## src/rtl/mdu_ctrl_pkg.sv

```systemverilog
// Shared multiply/divide unit definitions: op encodings and controller states,
// also imported by the decoder and hazard unit.
package mdu_ctrl_pkg;

    localparam logic [1:0] MDU_MULTU = 2'b00;
    localparam logic [1:0] MDU_MULT  = 2'b01;
    localparam logic [1:0] MDU_DIVU  = 2'b10;
    localparam logic [1:0] MDU_DIV   = 2'b11;

    typedef enum logic {
        ST_IDLE = 1'b0,
        ST_RUN  = 1'b1
    } mdu_state_e;

endpackage

```

## src/rtl/mdu_iter.sv

```systemverilog
// One combinational step of the iterative unit: shift-add multiply or restoring
// shift-subtract divide on a {upper, lower} accumulator. Divide path needs MDU_DIV_EN.
module mdu_iter #(
    parameter int WIDTH = 8
) (
`ifdef MDU_DIV_EN
    input  logic               is_div,
`endif
    input  logic [2*WIDTH:0]   acc,
    input  logic [WIDTH-1:0]   opnd,
    output logic [2*WIDTH:0]   acc_nxt
);

    // Multiply: low half holds the remaining multiplier bits, LSB first.
    logic [WIDTH:0]   msum;
    logic [2*WIDTH:0] mnext;

    assign msum  = acc[2*WIDTH:WIDTH] + (acc[0] ? {1'b0, opnd} : '0);
    assign mnext = {1'b0, msum, acc[WIDTH-1:1]};

`ifdef MDU_DIV_EN
    // Divide: the partial remainder can reach WIDTH+1 bits after the shift, so the
    // trial subtraction is one bit wider to get a clean borrow.
    logic [2*WIDTH:0] sh;
    logic [WIDTH+1:0] diff;
    logic [2*WIDTH:0] dnext;

    assign sh    = {acc[2*WIDTH-1:0], 1'b0};
    assign diff  = {1'b0, sh[2*WIDTH:WIDTH]} - {2'b00, opnd};
    assign dnext = diff[WIDTH+1] ? sh : {diff[WIDTH:0], sh[WIDTH-1:1], 1'b1};

    assign acc_nxt = is_div ? dnext : mnext;
`else
    assign acc_nxt = mnext;
`endif

endmodule

```

## src/rtl/mdu_ctrl.sv

```systemverilog
// Iterative multiply/divide controller owning the HI/LO registers.
// Divide ops are implemented only when MDU_DIV_EN is defined; otherwise they flag err.
module mdu_ctrl
    import mdu_ctrl_pkg::*;
#(
    parameter int WIDTH = 8
) (
    input  logic             clk,
    input  logic             rst_n,
    input  logic             start,
    input  logic [1:0]       op,
    input  logic [WIDTH-1:0] a,
    input  logic [WIDTH-1:0] b,
    input  logic             kill,
    output logic             busy,
    output logic             done,
    output logic [WIDTH-1:0] hi,
    output logic [WIDTH-1:0] lo,
    output logic             err
);

    localparam int CW = (WIDTH > 1) ? $clog2(WIDTH) : 1;
    localparam int AW = 2 * WIDTH + 1;

    mdu_state_e         state;
    logic [CW-1:0]      cnt;
    logic [AW-1:0]      acc;
    logic [AW-1:0]      acc_nxt;
    logic [WIDTH-1:0]   opnd;
    logic               neg_lo;
    logic               is_mul_op;
    logic               is_div_op;
    logic               a_neg;
    logic               b_neg;
    logic [WIDTH-1:0]   a_mag;
    logic [WIDTH-1:0]   b_mag;
    logic [2*WIDTH-1:0] prod_fix;

    assign is_mul_op = (op == MDU_MULTU) || (op == MDU_MULT);
    assign is_div_op = (op == MDU_DIVU) || (op == MDU_DIV);
    assign a_neg     = ((op == MDU_MULT) || (op == MDU_DIV)) && a[WIDTH-1];
    assign b_neg     = ((op == MDU_MULT) || (op == MDU_DIV)) && b[WIDTH-1];
    // Magnitudes are unsigned WIDTH-bit, so the most-negative value maps to 2^(WIDTH-1).
    assign a_mag     = a_neg ? (~a + 1'b1) : a;
    assign b_mag     = b_neg ? (~b + 1'b1) : b;
    assign prod_fix  = neg_lo ? (~acc_nxt[2*WIDTH-1:0] + 1'b1) : acc_nxt[2*WIDTH-1:0];
    assign busy      = (state == ST_RUN);

`ifdef MDU_DIV_EN
    logic             is_div;
    logic             neg_hi;
    logic [WIDTH-1:0] quot_fix;
    logic [WIDTH-1:0] rem_fix;

    assign quot_fix = neg_lo ? (~acc_nxt[WIDTH-1:0] + 1'b1) : acc_nxt[WIDTH-1:0];
    assign rem_fix  = neg_hi ? (~acc_nxt[2*WIDTH-1:WIDTH] + 1'b1) : acc_nxt[2*WIDTH-1:WIDTH];
`endif

    mdu_iter #(.WIDTH(WIDTH)) u_iter (
`ifdef MDU_DIV_EN
        .is_div  (is_div),
`endif
        .acc     (acc),
        .opnd    (opnd),
        .acc_nxt (acc_nxt)
    );

    always_ff @(posedge clk or negedge rst_n) begin
        if (!rst_n) begin
            state  <= ST_IDLE;
            cnt    <= '0;
            acc    <= '0;
            opnd   <= '0;
            neg_lo <= 1'b0;
            done   <= 1'b0;
            err    <= 1'b0;
            hi     <= '0;
            lo     <= '0;
`ifdef MDU_DIV_EN
            is_div <= 1'b0;
            neg_hi <= 1'b0;
`endif
        end else begin
            done <= 1'b0;
            case (state)
                ST_IDLE: begin
                    if (start && !kill) begin
                        if (is_mul_op) begin
                            state  <= ST_RUN;
                            cnt    <= '0;
                            acc    <= {{(WIDTH+1){1'b0}}, b_mag};
                            opnd   <= a_mag;
                            neg_lo <= a_neg ^ b_neg;
`ifdef MDU_DIV_EN
                            is_div <= 1'b0;
                            neg_hi <= 1'b0;
`endif
                        end
`ifdef MDU_DIV_EN
                        else if (b == '0) begin
                            done <= 1'b1;
                            err  <= 1'b1;
                            hi   <= a;
                            lo   <= '1;
                        end else begin
                            state  <= ST_RUN;
                            cnt    <= '0;
                            acc    <= {{(WIDTH+1){1'b0}}, a_mag};
                            opnd   <= b_mag;
                            is_div <= 1'b1;
                            neg_lo <= a_neg ^ b_neg;
                            neg_hi <= a_neg;
                        end
`else
                        else if (is_div_op) begin
                            // No divider: complete immediately, flag it, keep HI/LO.
                            done <= 1'b1;
                            err  <= 1'b1;
                        end
`endif
                    end
                end
                ST_RUN: begin
                    if (kill) begin
                        state <= ST_IDLE;
                    end else begin
                        acc <= acc_nxt;
                        cnt <= cnt + 1'b1;
                        if (cnt == CW'(WIDTH - 1)) begin
                            state <= ST_IDLE;
                            done  <= 1'b1;
                            err   <= 1'b0;
`ifdef MDU_DIV_EN
                            if (is_div) begin
                                hi <= rem_fix;
                                lo <= quot_fix;
                            end else begin
                                {hi, lo} <= prod_fix;
                            end
`else
                            {hi, lo} <= prod_fix;
`endif
                        end
                    end
                end
                default: state <= ST_IDLE;
            endcase
        end
    end

endmodule

```

## config.mk

```make
export PLATFORM = ihp-sg13g2
export DESIGN_NAME = mdu_ctrl
export DESIGN_NICKNAME = d
export VERILOG_FILES = /design/src/rtl/mdu_ctrl_pkg.sv /design/src/rtl/mdu_iter.sv /design/src/rtl/mdu_ctrl.sv
export SDC_FILE = /design/constraint.sdc
export NUM_CORES = 1
export LEC_CHECK = 0
export ABC_AREA = 1
export BUFFER_PORTS_ARGS = -buffer_cell sg13g2_buf_4
export CELL_PAD_IN_SITES_DETAIL_PLACEMENT = 1
export CELL_PAD_IN_SITES_GLOBAL_PLACEMENT = 1
export CORE_UTILIZATION = 35
export CTS_CLUSTER_DIAMETER = 100
export DETAILED_ROUTE_END_ITERATION = 16
export PLACE_DENSITY = 0.76
export SLEW_MARGIN = 20
export SYNTH_ARGS = -nofsm -noshare
export SYNTH_HDL_FRONTEND = slang
export SYNTH_SLANG_ARGS = --single-unit
export TNS_END_PERCENT = 1
```

## constraint.sdc

```tcl
create_clock -name clk -period 3.9 [get_ports clk]
set_clock_uncertainty 0.05 [all_clocks]
set_input_delay 0.585 -clock clk [delete_from_list [all_inputs] [get_ports clk]]
set_output_delay 0.585 -clock clk [all_outputs]
set_load 0.01 [all_outputs]
```

==> qor.yml, run 1 <==
sta:
  hold_viol_final: 0
  setup_viol: 0
  fmax_ghz: 0.5454
  timing.final.crit_share_pct: 47.02
  finalMaxSlewViolations: 0
  worst_slew_pin_slew_ns: 0.3736
  grt_setup_unrepaired: "false"
  drv_fanout: 0
  hold_ws_ns: 0.2567
  setup_slack_ns: 2.066
  setup_tns_ns: 0
  period_minus_slack_ns: 1.834
  slew_headroom_pct: 85.10
placement:
  preCtsSetupSlack_ns: 1.851
  place.gp.congestion: 0.4853
  hpwl_um: 7680
  numPortBuffers: 40
  dp.cells: 385
setup_path:
  arrival_ns: 1.89
  crit_required_ns: 3.96
  path_class: "reg2reg"
  startpoint_type: "register"
  rr_endpoint: "hi[7]"
  crit_top_cell: "nand2_2"
  crit_chain: "buf_1, a21oi_1, o21ai_1, nand2_1, nand2_2, nand2_2, nand2_2, xnor2_1, nand2_2, nor2_2, nand2_2, nand2_2, nand2_2, nand3_1, nand3_1, nand2_1"
  path_max_fanout: 8
  critPathCaptureType: "register"
  slowest_stage: "dfrbpq_1"
  max_stage_delay_ns: 0.21
  ff2ff_setup_slack_ns: 2.07
  r2r-start: "acc[0]"
  rr_worst_depth: 16
finish:
  regArea_sq_um: 2302
  antenna_cells: 0
  syn_to_final_growth_pct: 16.02
  nets: 418
  final_core_util_pct: 42.35
  n_fill_cell: 955
  final_cell_count_no_fill: 395
  drive_gt1_share_pct: 17.97
  multi_input_area_sq_um: 2253
job:
  drv_cap: 0
hold_path:
  min_to: "hi[7]"
  min_path_cells: 2
  hold_start: "hi[7]"
  hp-class: "reg2reg"
route:
  drtIter0Drc: 90
  wl_um: 9426
  vias: 2302
  firstDrtPassIters: 4
  avgViaCountPerCell: 5.828
  route.detailed.drc: 0
  ant_nets: 0
  wl_per_cell_um: 23.86
logic_synthesis:
  postSynthAreaPerCell_sq_um: 14.52
  ys_warn_count: 1
  syn_area_sq_um: 4848
  syn_inst: 334
  synthDistinctLibCells: 26
  syn-num-nets: 356
  yosysSeqAreaShare_pct: 47.49
  synth_seq_cells: 47
clock_tree:
  cts_tree: "built"
  h-tree-depth: 3
  cts_buffers: 9
  clock_latency_ns: 0.24
  clock_path_buffers: 2
  clk_pin_slew_worst_paths_ns: 0.05
  ctsResizeCount: 0
  cts_sinks: 47
  cts_root_buffer: "buf_4"
  ctsHoldBuffers: 0
  postCtsSetupBuffers: 0
global_route:
  antenna_found_initial: 0
  track_usage_pct: 5.695
  grt_pass1_vias: 2528
  overflow: 0
  grt_pass1_wl_um: 15400
  grt_max_degree: 9
floorplanning:
  taps: 0
  die_w_um: 152.7
  die_y_um: 152.7
  core-area_sq_um: 13280
  num_rows: 30
  ios: 41
  start_util_pct: 36.50
  die_area_sq_um: 23320
pwr:
  p_leak_nw: 469.2
  vdd_drop_max_mv: 8.745
  p_per_area_nw_per_um2: 300.4
status:
  status: "finished, final reports clean"
==> per-layer routing <==
metal / up-vias / wire, um / GRT usage, %
Metal2: 1041 / 4922 / 13.70
Metal1: 1255 / - / -
Metal5: - / 0 / 0
Metal3: 6 / 4454 / 9.560
Metal4: 0 / 49 / 0
==> per-stage QoR <==
stage               area, sq um  power (mW)
floorplan                  4848       1.293
global placement           5489       1.492
detailed placement         5489       1.515
CTS                        5625       1.708
global route               5625       1.803
finish                     5625       1.690
==> cells in the final DEF, fill, tap and decap left out, drive strengths merged <==
cell type and count:
xnor2 18, nand2 58, nand3 23, a21oi 36, or2 1, nand4 2, mux2 1, buf 70
xor2 8, and2 2, nor2b 4, a21o 1, a22oi 2, nand3b 2, inv 35, nor2 44
dfrbpq 47, o21ai 35, nand2b 5, nor3 1
==> synthesized netlist by cell type <==
cell       n  area [sq um]
buf_2      2         18.14
nand4_1    2         21.77
nor2_1    40         290.3
xor2_1     8         116.1
inv_2      2         14.52
buf_1      7         50.80
inv_4      2         21.77
a21oi_1   36         326.6
nor2_2     4         43.55
nand2b_1   5         45.36
a21o_1     1         12.70
dfrbpq_1  47          2302
o21ai_1   35         317.5
nand2_2   14         152.4
nor3_1     1         9.072
mux2_1     1         18.14
xnor2_1   18         261.3
nand2_1   44         319.3
or2_1      1         9.072
and2_1     2         18.14
inv_1     30         163.3
a22oi_1    2         21.70
buf_8      1         23.59
nor2b_1    4         36.29
nand3_1   23         208.7
nand3b_1   2         25.40
==> critical path, delay by kind of cell, from the launching register on <==
kind,cells,cell delay (ns)
buf+inv,1,0.17
xor+xnor,1,0.18
simple gates,12,0.80
flops,1,0.21
compound gates,2,0.30
==> cell type report <==
| class | instances | share of cell area, % |
|---|---|---|
| Sequential cell | 47 | 40.94 |
| Clock inverter | 1 | 0.09677 |
| Multi-Input combinational cell | 243 | 40.06 |
| Timing Repair Buffer | 61 | 13.03 |
| Inverter | 34 | 3.548 |
| Clock buffer | 9 | 2.323 |
==> logic make-up (layout without fill, tap and decap cells) <==
logic type	count (synthesis)	in the layout	share of synthesized area [%]
AO/OA/AOI/OAI	74	74	14.00
buffers and inverters	44	105	6.026
AND/OR/NAND/NOR	142	142	24.33
multiplexers	1	1	0.3743
XOR/XNOR	26	26	7.785
flip-flops	47	47	47.49
==> state kept, by name, indices dropped and copies added, names as in the netlist <==
signal and flops:
done 1, lo 8, err 1, opnd 8, acc 16, hi 8
neg_lo 1, cnt 3, busy 1
==> worst max-delay path by stage <==
stage            from  cells after the start  endpoint
6_report       acc[0]                     16     hi[7]
5_1_grt        acc[0]                     18     hi[7]
4_1_cts        acc[0]                     16     hi[7]
3_5_place_dp     kill                      9     hi[3]
3_3_place_gp     kill                      9     hi[2]
2_1_floorplan   op[1]                      9    acc[4]
==> power by group <==
part           total, mW  internal (mW)  switching [mW]
combinational      0.542          0.250           0.292
sequential         0.953          0.878          0.0754
clock              0.194         0.0857           0.108
Note: power is estimated with default switching activity, not from simulation.
==> run 2: changes to the inputs <==
==> constraint.sdc (replaced) <==
create_clock -name clk -period 1.7 [get_ports clk]
set_clock_uncertainty 0.05 [all_clocks]
set_input_delay 0.255 -clock clk [delete_from_list [all_inputs] [get_ports clk]]
set_output_delay 0.255 -clock clk [all_outputs]
set_load 0.01 [all_outputs]
==> run 2 against run 1 <==
Compared with the run above: design area rose by 4.5%; cell count rose by 7.1%; hold slack got worse by 0.085 ns; first-iteration DRC count rose by 19%; critical path type unchanged; largest power group unchanged.
==> qor.yml, run 2 (same netlist as run 1, synthesis figures left out) <==
status:
  status: "finished, final reports clean"  # unchanged
placement:
  numPortBuffers: 40  # unchanged
  dp.cells: 393  # was 385
  preCtsSetupSlack_ns: 0.02880  # was 1.851 ns
  hpwl_um: 7622  # was 7680 um
  place.gp.congestion: 0.4842  # was 0.4853
sta:
  hold_ws_ns: 0.1717  # was 0.2567 ns
  setup_slack_ns: 0.05380  # was 2.066 ns
  drv_fanout: 0  # unchanged
  grt_setup_unrepaired: "true"  # was false
  worst_slew_pin_slew_ns: 0.3510  # was 0.3736 ns
  period_minus_slack_ns: 1.646  # was 1.834 ns
  timing.final.crit_share_pct: 96.84  # was 47.02%
  slew_headroom_pct: 86.00  # was 85.10%
  finalMaxSlewViolations: 0  # unchanged
  hold_viol_final: 0  # unchanged
  setup_viol: 0  # unchanged
  fmax_ghz: 0.6075  # was 0.5454 GHz
  setup_tns_ns: 0  # unchanged
global_route:
  grt_max_degree: 9  # unchanged
  grt_pass1_vias: 2572  # was 2528
  overflow: 0  # unchanged
  antenna_found_initial: 0  # unchanged
  track_usage_pct: 5.610  # was 5.695%
  grt_pass1_wl_um: 15210  # was 15400 um
finish:
  final_cell_count_no_fill: 423  # was 395
  nets: 446  # was 418
  largest_reg_flops: 16  # unchanged
  n_fill_cell: 964  # was 955
  syn_to_final_growth_pct: 21.22  # was 16.02%
  multi_input_area_sq_um: 2268  # was 2253 sq um
  mostFrequentLayoutCell: "buf_4"  # unchanged
  drive_gt1_share_pct: 19.86  # was 17.97%
  regArea_sq_um: 2312  # was 2302 sq um
  layout_common_cells: "buf_4 (49), buf_1 (45), dfrbpq_1 (42), nand2_1 (41), nor2_1 (40)"  # was buf_4 (49), dfrbpq_1 (47), nand2_1 (44), nor2_1 (40), a21oi_1 (36)
  antenna_cells: 0  # unchanged
  regMostFlops: "acc"  # unchanged
  final_core_util_pct: 44.25  # was 42.35%
clock_tree:
  clock_path_buffers: 2  # unchanged
  cts_tree: "built"  # unchanged
  h-tree-depth: 3  # unchanged
  cts_root_buffer: "buf_4"  # unchanged
  cts_buffers: 9  # unchanged
  clock_latency_ns: 0.23  # was 0.24 ns
  clk_pin_slew_worst_paths_ns: 0.05  # about the same
  cts_sinks: 47  # unchanged
setup_path:
  max_stage_delay_ns: 0.23  # was 0.21 ns
  crit_required_ns: 1.76  # was 3.96 ns
  critPathCaptureType: "register"  # unchanged
  path_class: "reg2reg"  # unchanged
  arrival_ns: 1.70  # was 1.89 ns
  crit_top_cell: "nand2_2"  # unchanged
  startpoint_type: "register"  # unchanged
  slowest_stage: "dfrbpq_2"  # was dfrbpq_1
  path_max_fanout: 7  # was 8
  crit_chain: "nand3_1, o21ai_1, nand2_1, nand2_2, nand2_2, nand2_2, nand2_2, nand2_2, xor2_1, nor2_2, nand2_2, nand2_2, nand2_2, nand2_2, nand2_2, nand3_1, nand2_1"  # was buf_1, a21oi_1, o21ai_1, nand2_1, nand2_2, nand2_2, nand2_2, xnor2_1, nand2_2, nor2_2, nand2_2, nand2_2, nand2_2, nand3_1, nand3_1, nand2_1
route:
  ant_nets: 0  # unchanged
  wl_per_cell_um: 22.97  # was 23.86 um
  firstDrtPassIters: 6  # was 4
  vias: 2465  # was 2302
  avgViaCountPerCell: 5.827  # was 5.828
  drtIter0Drc: 107  # was 90
  wl_um: 9718  # was 9426 um
  route.detailed.drc: 0  # unchanged
floorplanning:
  die_w_um: 152.7  # unchanged
  start_util_pct: 36.50  # unchanged
  die_area_sq_um: 23320  # unchanged
  num_rows: 30  # unchanged
  die_y_um: 152.7  # unchanged
  ios: 41  # unchanged
  core-area_sq_um: 13280  # unchanged
  taps: 0  # unchanged
pwr:
  p_per_area_nw_per_um2: 683.3  # was 300.4 nW/um^2
  p_sw_share_pct: 28.32  # was 28.14%
  p_int_mw: 2.878  # was 1.214 mW
  clkPwrFrac_pct: 10.8  # was 11.5%
  netSwitchingPower_mw: 1.137  # was 0.4755 mW
  vdd_drop_max_mv: 9.911  # was 8.745 mV
  pwr-share-seq_pct: 54.7  # was 56.4%
  p_leak_nw: 449.7  # was 469.2 nW
  combPwrFrac_pct: 34.5  # was 32.1%
hold_path:
  hp-class: "in2reg"  # was reg2reg
job:
  drv_cap: 0  # unchanged
run 2: final timing paths:
kind / from / endpoint / slack, ns / cells after the start
hold reg to reg: hi[7] / hi[7] / 0.25 / 2
min in group asynchronous: rst_n / acc[0] / 0.19 / 1
setup / recovery: acc[0] / hi[7] / 0.05 / 17
setup reg to reg: acc[0] / hi[7] / 0.05 / 17
max in group asynchronous: rst_n / lo[7] / 0.97 / 3
hold / removal: a[0] / opnd[1] / 0.17 / 3
run 2: power groups by stage:
| stage | clock [mW] | sequential [mW] | combinational [mW] |
|---|---|---|---|
| finish | 0.435 | 2.20 | 1.38 |
| global route | 0.490 | 2.24 | 1.55 |
| CTS | 0.450 | 2.20 | 1.29 |
| detailed placement | 0 | 2.21 | 1.29 |
| global placement | 0 | 2.20 | 1.26 |
| floorplan | 0 | 2.20 | 0.765 |
run 2: cell type report:
cell class | instances | share of cell area (%)
multi-input combinational | 243 | 38.59
clock buffer | 9 | 2.223
timing repair buffer | 89 | 16.30
clock inverter | 1 | 0.09262
inverter | 34 | 3.458
sequential | 47 | 39.33
run 2: per-stage QoR:
stage	instance area [sq um]	total power, mW
2_1_floorplan	4848	2.965
3_3_place_gp	5552	3.459
3_5_place_dp	5552	3.497
4_1_cts	5690	3.940
5_1_grt	5877	4.280
6_report	5877	4.016
run 2: layer usage:
metal	track usage, %	routed length, um	up-vias
Metal1	-	-	1300
Metal2	13.13	5040	1114
Metal3	9.694	4511	49
Metal4	0	158	2
Metal5	0	7	-
run 2: critical path: cells and delay by family (launching register included):
kind / cells / cell delay, ns
AND/OR/NAND/NOR: 15 / 0.88
flip-flops: 1 / 0.23
XOR/XNOR: 1 / 0.20
AO/OA/AOI/OAI: 1 / 0.16
run 2: what timing repair did:
action	in CTS	in global routing
endpoints found under the setup margin	1	4
pin swaps	0	12
hold buffers	0	0
gates cloned	0	0
setup buffers	0	20
gates resized for setup	1	12
==> run 3: changes to the inputs <==
--- a/config.mk
+++ b/config.mk
@@ -7,7 +7,7 @@
 export LEC_CHECK = 0
 export ABC_AREA = 1
 export BUFFER_PORTS_ARGS = -buffer_cell sg13g2_buf_4
-export CELL_PAD_IN_SITES_DETAIL_PLACEMENT = 1
+export CELL_PAD_IN_SITES_DETAIL_PLACEMENT = 0
 export CELL_PAD_IN_SITES_GLOBAL_PLACEMENT = 1
 export CORE_UTILIZATION = 35
 export CTS_CLUSTER_DIAMETER = 100
==> run 3 against run 2 <==
Compared with the run above: sequential power about the same; worst setup slack better by 0.051 ns; hold slack worse by 0.018 ns; count of clock-buffer cells in the layout is the same; core utilization decreased by 0.86 points; first-iteration DRC count shrank 62%; cell count fell by 3.5%; wire length down 11%; largest cell class unchanged.
==> qor.yml, run 3 (same netlist as run 1, synthesis figures left out) <==
sta:
  timing.final.crit_share_pct: 93.84  # was 96.84%
  period_minus_slack_ns: 1.595  # was 1.646 ns
  setup_viol: 0  # unchanged
  slew_headroom_pct: 85.97  # was 86.00%
  worst_slew_pin_slew_ns: 0.3517  # was 0.3510 ns
  fmax_ghz: 0.6269  # was 0.6075 GHz
  setup_slack_ns: 0.1047  # was 0.05380 ns
  drv_fanout: 0  # unchanged
  hold_viol_final: 0  # unchanged
  finalMaxSlewViolations: 0  # unchanged
  grt_setup_unrepaired: "true"  # unchanged
  hold_ws_ns: 0.1534  # was 0.1717 ns
placement:
  place.gp.congestion: 0.4842  # unchanged
  numPortBuffers: 40  # unchanged
  hpwl_um: 7005  # was 7622 um
  dp.cells: 393  # unchanged
  preCtsSetupSlack_ns: 0.04806  # was 0.02880 ns
  placed_area_sq_um: 5552  # unchanged
finish:
  n_fill_cell: 850  # was 964
  multi_input_area_sq_um: 2273  # was 2268 sq um
  regMostFlops: "acc"  # unchanged
  antenna_cells: 0  # unchanged
  nets: 431  # was 446
  design_area_sq_um: 5763  # was 5877 sq um
  drive_gt1_share_pct: 19.85  # was 19.86%
  layout_common_cells: "buf_4 (49), dfrbpq_1 (46), nand2_1 (41), nor2_1 (40), a21oi_1 (36)"  # was buf_4 (49), buf_1 (45), dfrbpq_1 (42), nand2_1 (41), nor2_1 (40)
  mostFrequentLayoutCell: "buf_4"  # unchanged
  largest_reg_flops: 16  # unchanged
  final_cell_count_no_fill: 408  # was 423
  regArea_sq_um: 2304  # was 2312 sq um
  final_core_util_pct: 43.39  # was 44.25%
  syn_to_final_growth_pct: 18.86  # was 21.22%
status:
  status: "finished, final reports clean"  # unchanged
route:
  route.detailed.drc: 0  # unchanged
  ant_nets: 0  # unchanged
  drtIter0Drc: 41  # was 107
  avgViaCountPerCell: 5.539  # was 5.827
  wl_per_cell_um: 21.19  # was 22.97 um
  vias: 2260  # was 2465
  wl_um: 8644  # was 9718 um
  firstDrtPassIters: 4  # was 6
clock_tree:
  cts_sinks: 47  # unchanged
  cts_tree: "built"  # unchanged
  clk_pin_slew_worst_paths_ns: 0.05  # about the same
  cts_buffers: 9  # unchanged
  ctsHoldBuffers: 0  # unchanged
  clock_path_buffers: 2  # unchanged
  h-tree-depth: 3  # unchanged
  cts_root_buffer: "buf_4"  # unchanged
  clock_latency_ns: 0.23  # about the same
setup_path:
  path_max_fanout: 5  # was 7
  rr_worst_depth: 16  # was 17
  startpoint_type: "register"  # unchanged
  arrival_ns: 1.66  # was 1.70 ns
  crit_required_ns: 1.76  # about the same
  critPathCaptureType: "register"  # unchanged
  path_class: "reg2reg"  # unchanged
floorplanning:
  die_w_um: 152.7  # unchanged
  start_util_pct: 36.50  # unchanged
  core-area_sq_um: 13280  # unchanged
  die_y_um: 152.7  # unchanged
  taps: 0  # unchanged
  die_area_sq_um: 23320  # unchanged
  ios: 41  # unchanged
  num_rows: 30  # unchanged
job:
  drv_cap: 0  # unchanged
pwr:
  p_per_area_nw_per_um2: 679.8  # was 683.3 nW/um^2
  vdd_drop_max_mv: 6.943  # was 9.911 mV
  p_leak_nw: 492.4  # was 449.7 nW
global_route:
  track_usage_pct: 5.203  # was 5.610%
  grt_max_degree: 9  # unchanged
  grt_pass1_wl_um: 13900  # was 15210 um
  grt_pass1_vias: 2372  # was 2572
  overflow: 0  # unchanged
  antenna_found_initial: 0  # unchanged
hold_path:
  hp-class: "in2reg"  # unchanged
  min_path_cells: 3  # unchanged
==> run 3: cell types whose count changed in the layout (fill, tap and decap cells not counted) <==
cell / change
dfrbpq_1: +4
buf_1: -15
inv_4: -1
inv_2: +1
dfrbpq_2: -4
nand2b_2: +1
nand2b_1: -1
==> run 3: final timing paths <==
path / from / end / slack, ns
worst max-delay path: acc[1] / hi[7] / 0.10
min in group asynchronous: rst_n / acc[9] / 0.19
worst min-delay path: a[7] / opnd[7] / 0.15
worst min register to register: hi[7] / hi[7] / 0.25
max in group asynchronous: rst_n / lo[7] / 0.97
worst max register to register: acc[1] / hi[7] / 0.10
==> run 3: power breakdown <==
part	internal (mW)	switching, mW
registers	2.02	0.173
clock network	0.196	0.234
logic	0.629	0.668
==> run 3: metal layers <==
metal	global-route usage, %	routed length [um]
Metal4	0	35
Metal5	0	0
Metal2	11.64	4337
Metal3	9.396	4271
==> run 3: stage by stage <==
stage,setup TNS [ns],total power [mW]
2_1_floorplan,0,2.965
3_3_place_gp,0,3.459
3_5_place_dp,0,3.475
4_1_cts,0,3.913
5_1_grt,-0.04700,4.174
6_report,0,3.918
==> run 3: final cells by class <==
class	count	share of cell area, %
Clock buffer	9	2.267
Clock inverter	1	0.09446
Inverter	34	3.463
Multi-Input combinational cell	243	39.45
Sequential cell	47	39.99
Timing Repair Buffer	74	14.74
==> run 3: what timing repair did <==
action,in CTS,in global routing
setup buffers,0,5
setup endpoints to repair,0,6
gates resized for setup,0,9
==> run 3: worst max-delay path, stage by stage, from the launching register on <==
cell and delay, ns:
dfrbpq_1 0.20, inv_4 0.04, nand4_1 0.13, nand2b_2 0.15, nor2_2 0.06, nand3_1 0.13
nor2_2 0.09, nand2_2 0.06, nor2_2 0.07, nand2_2 0.07, nor2_2 0.08, nand2_2 0.06
nand2_2 0.04, nand2_2 0.07, nand3_1 0.04, nand3_1 0.08, nand2_1 0.05
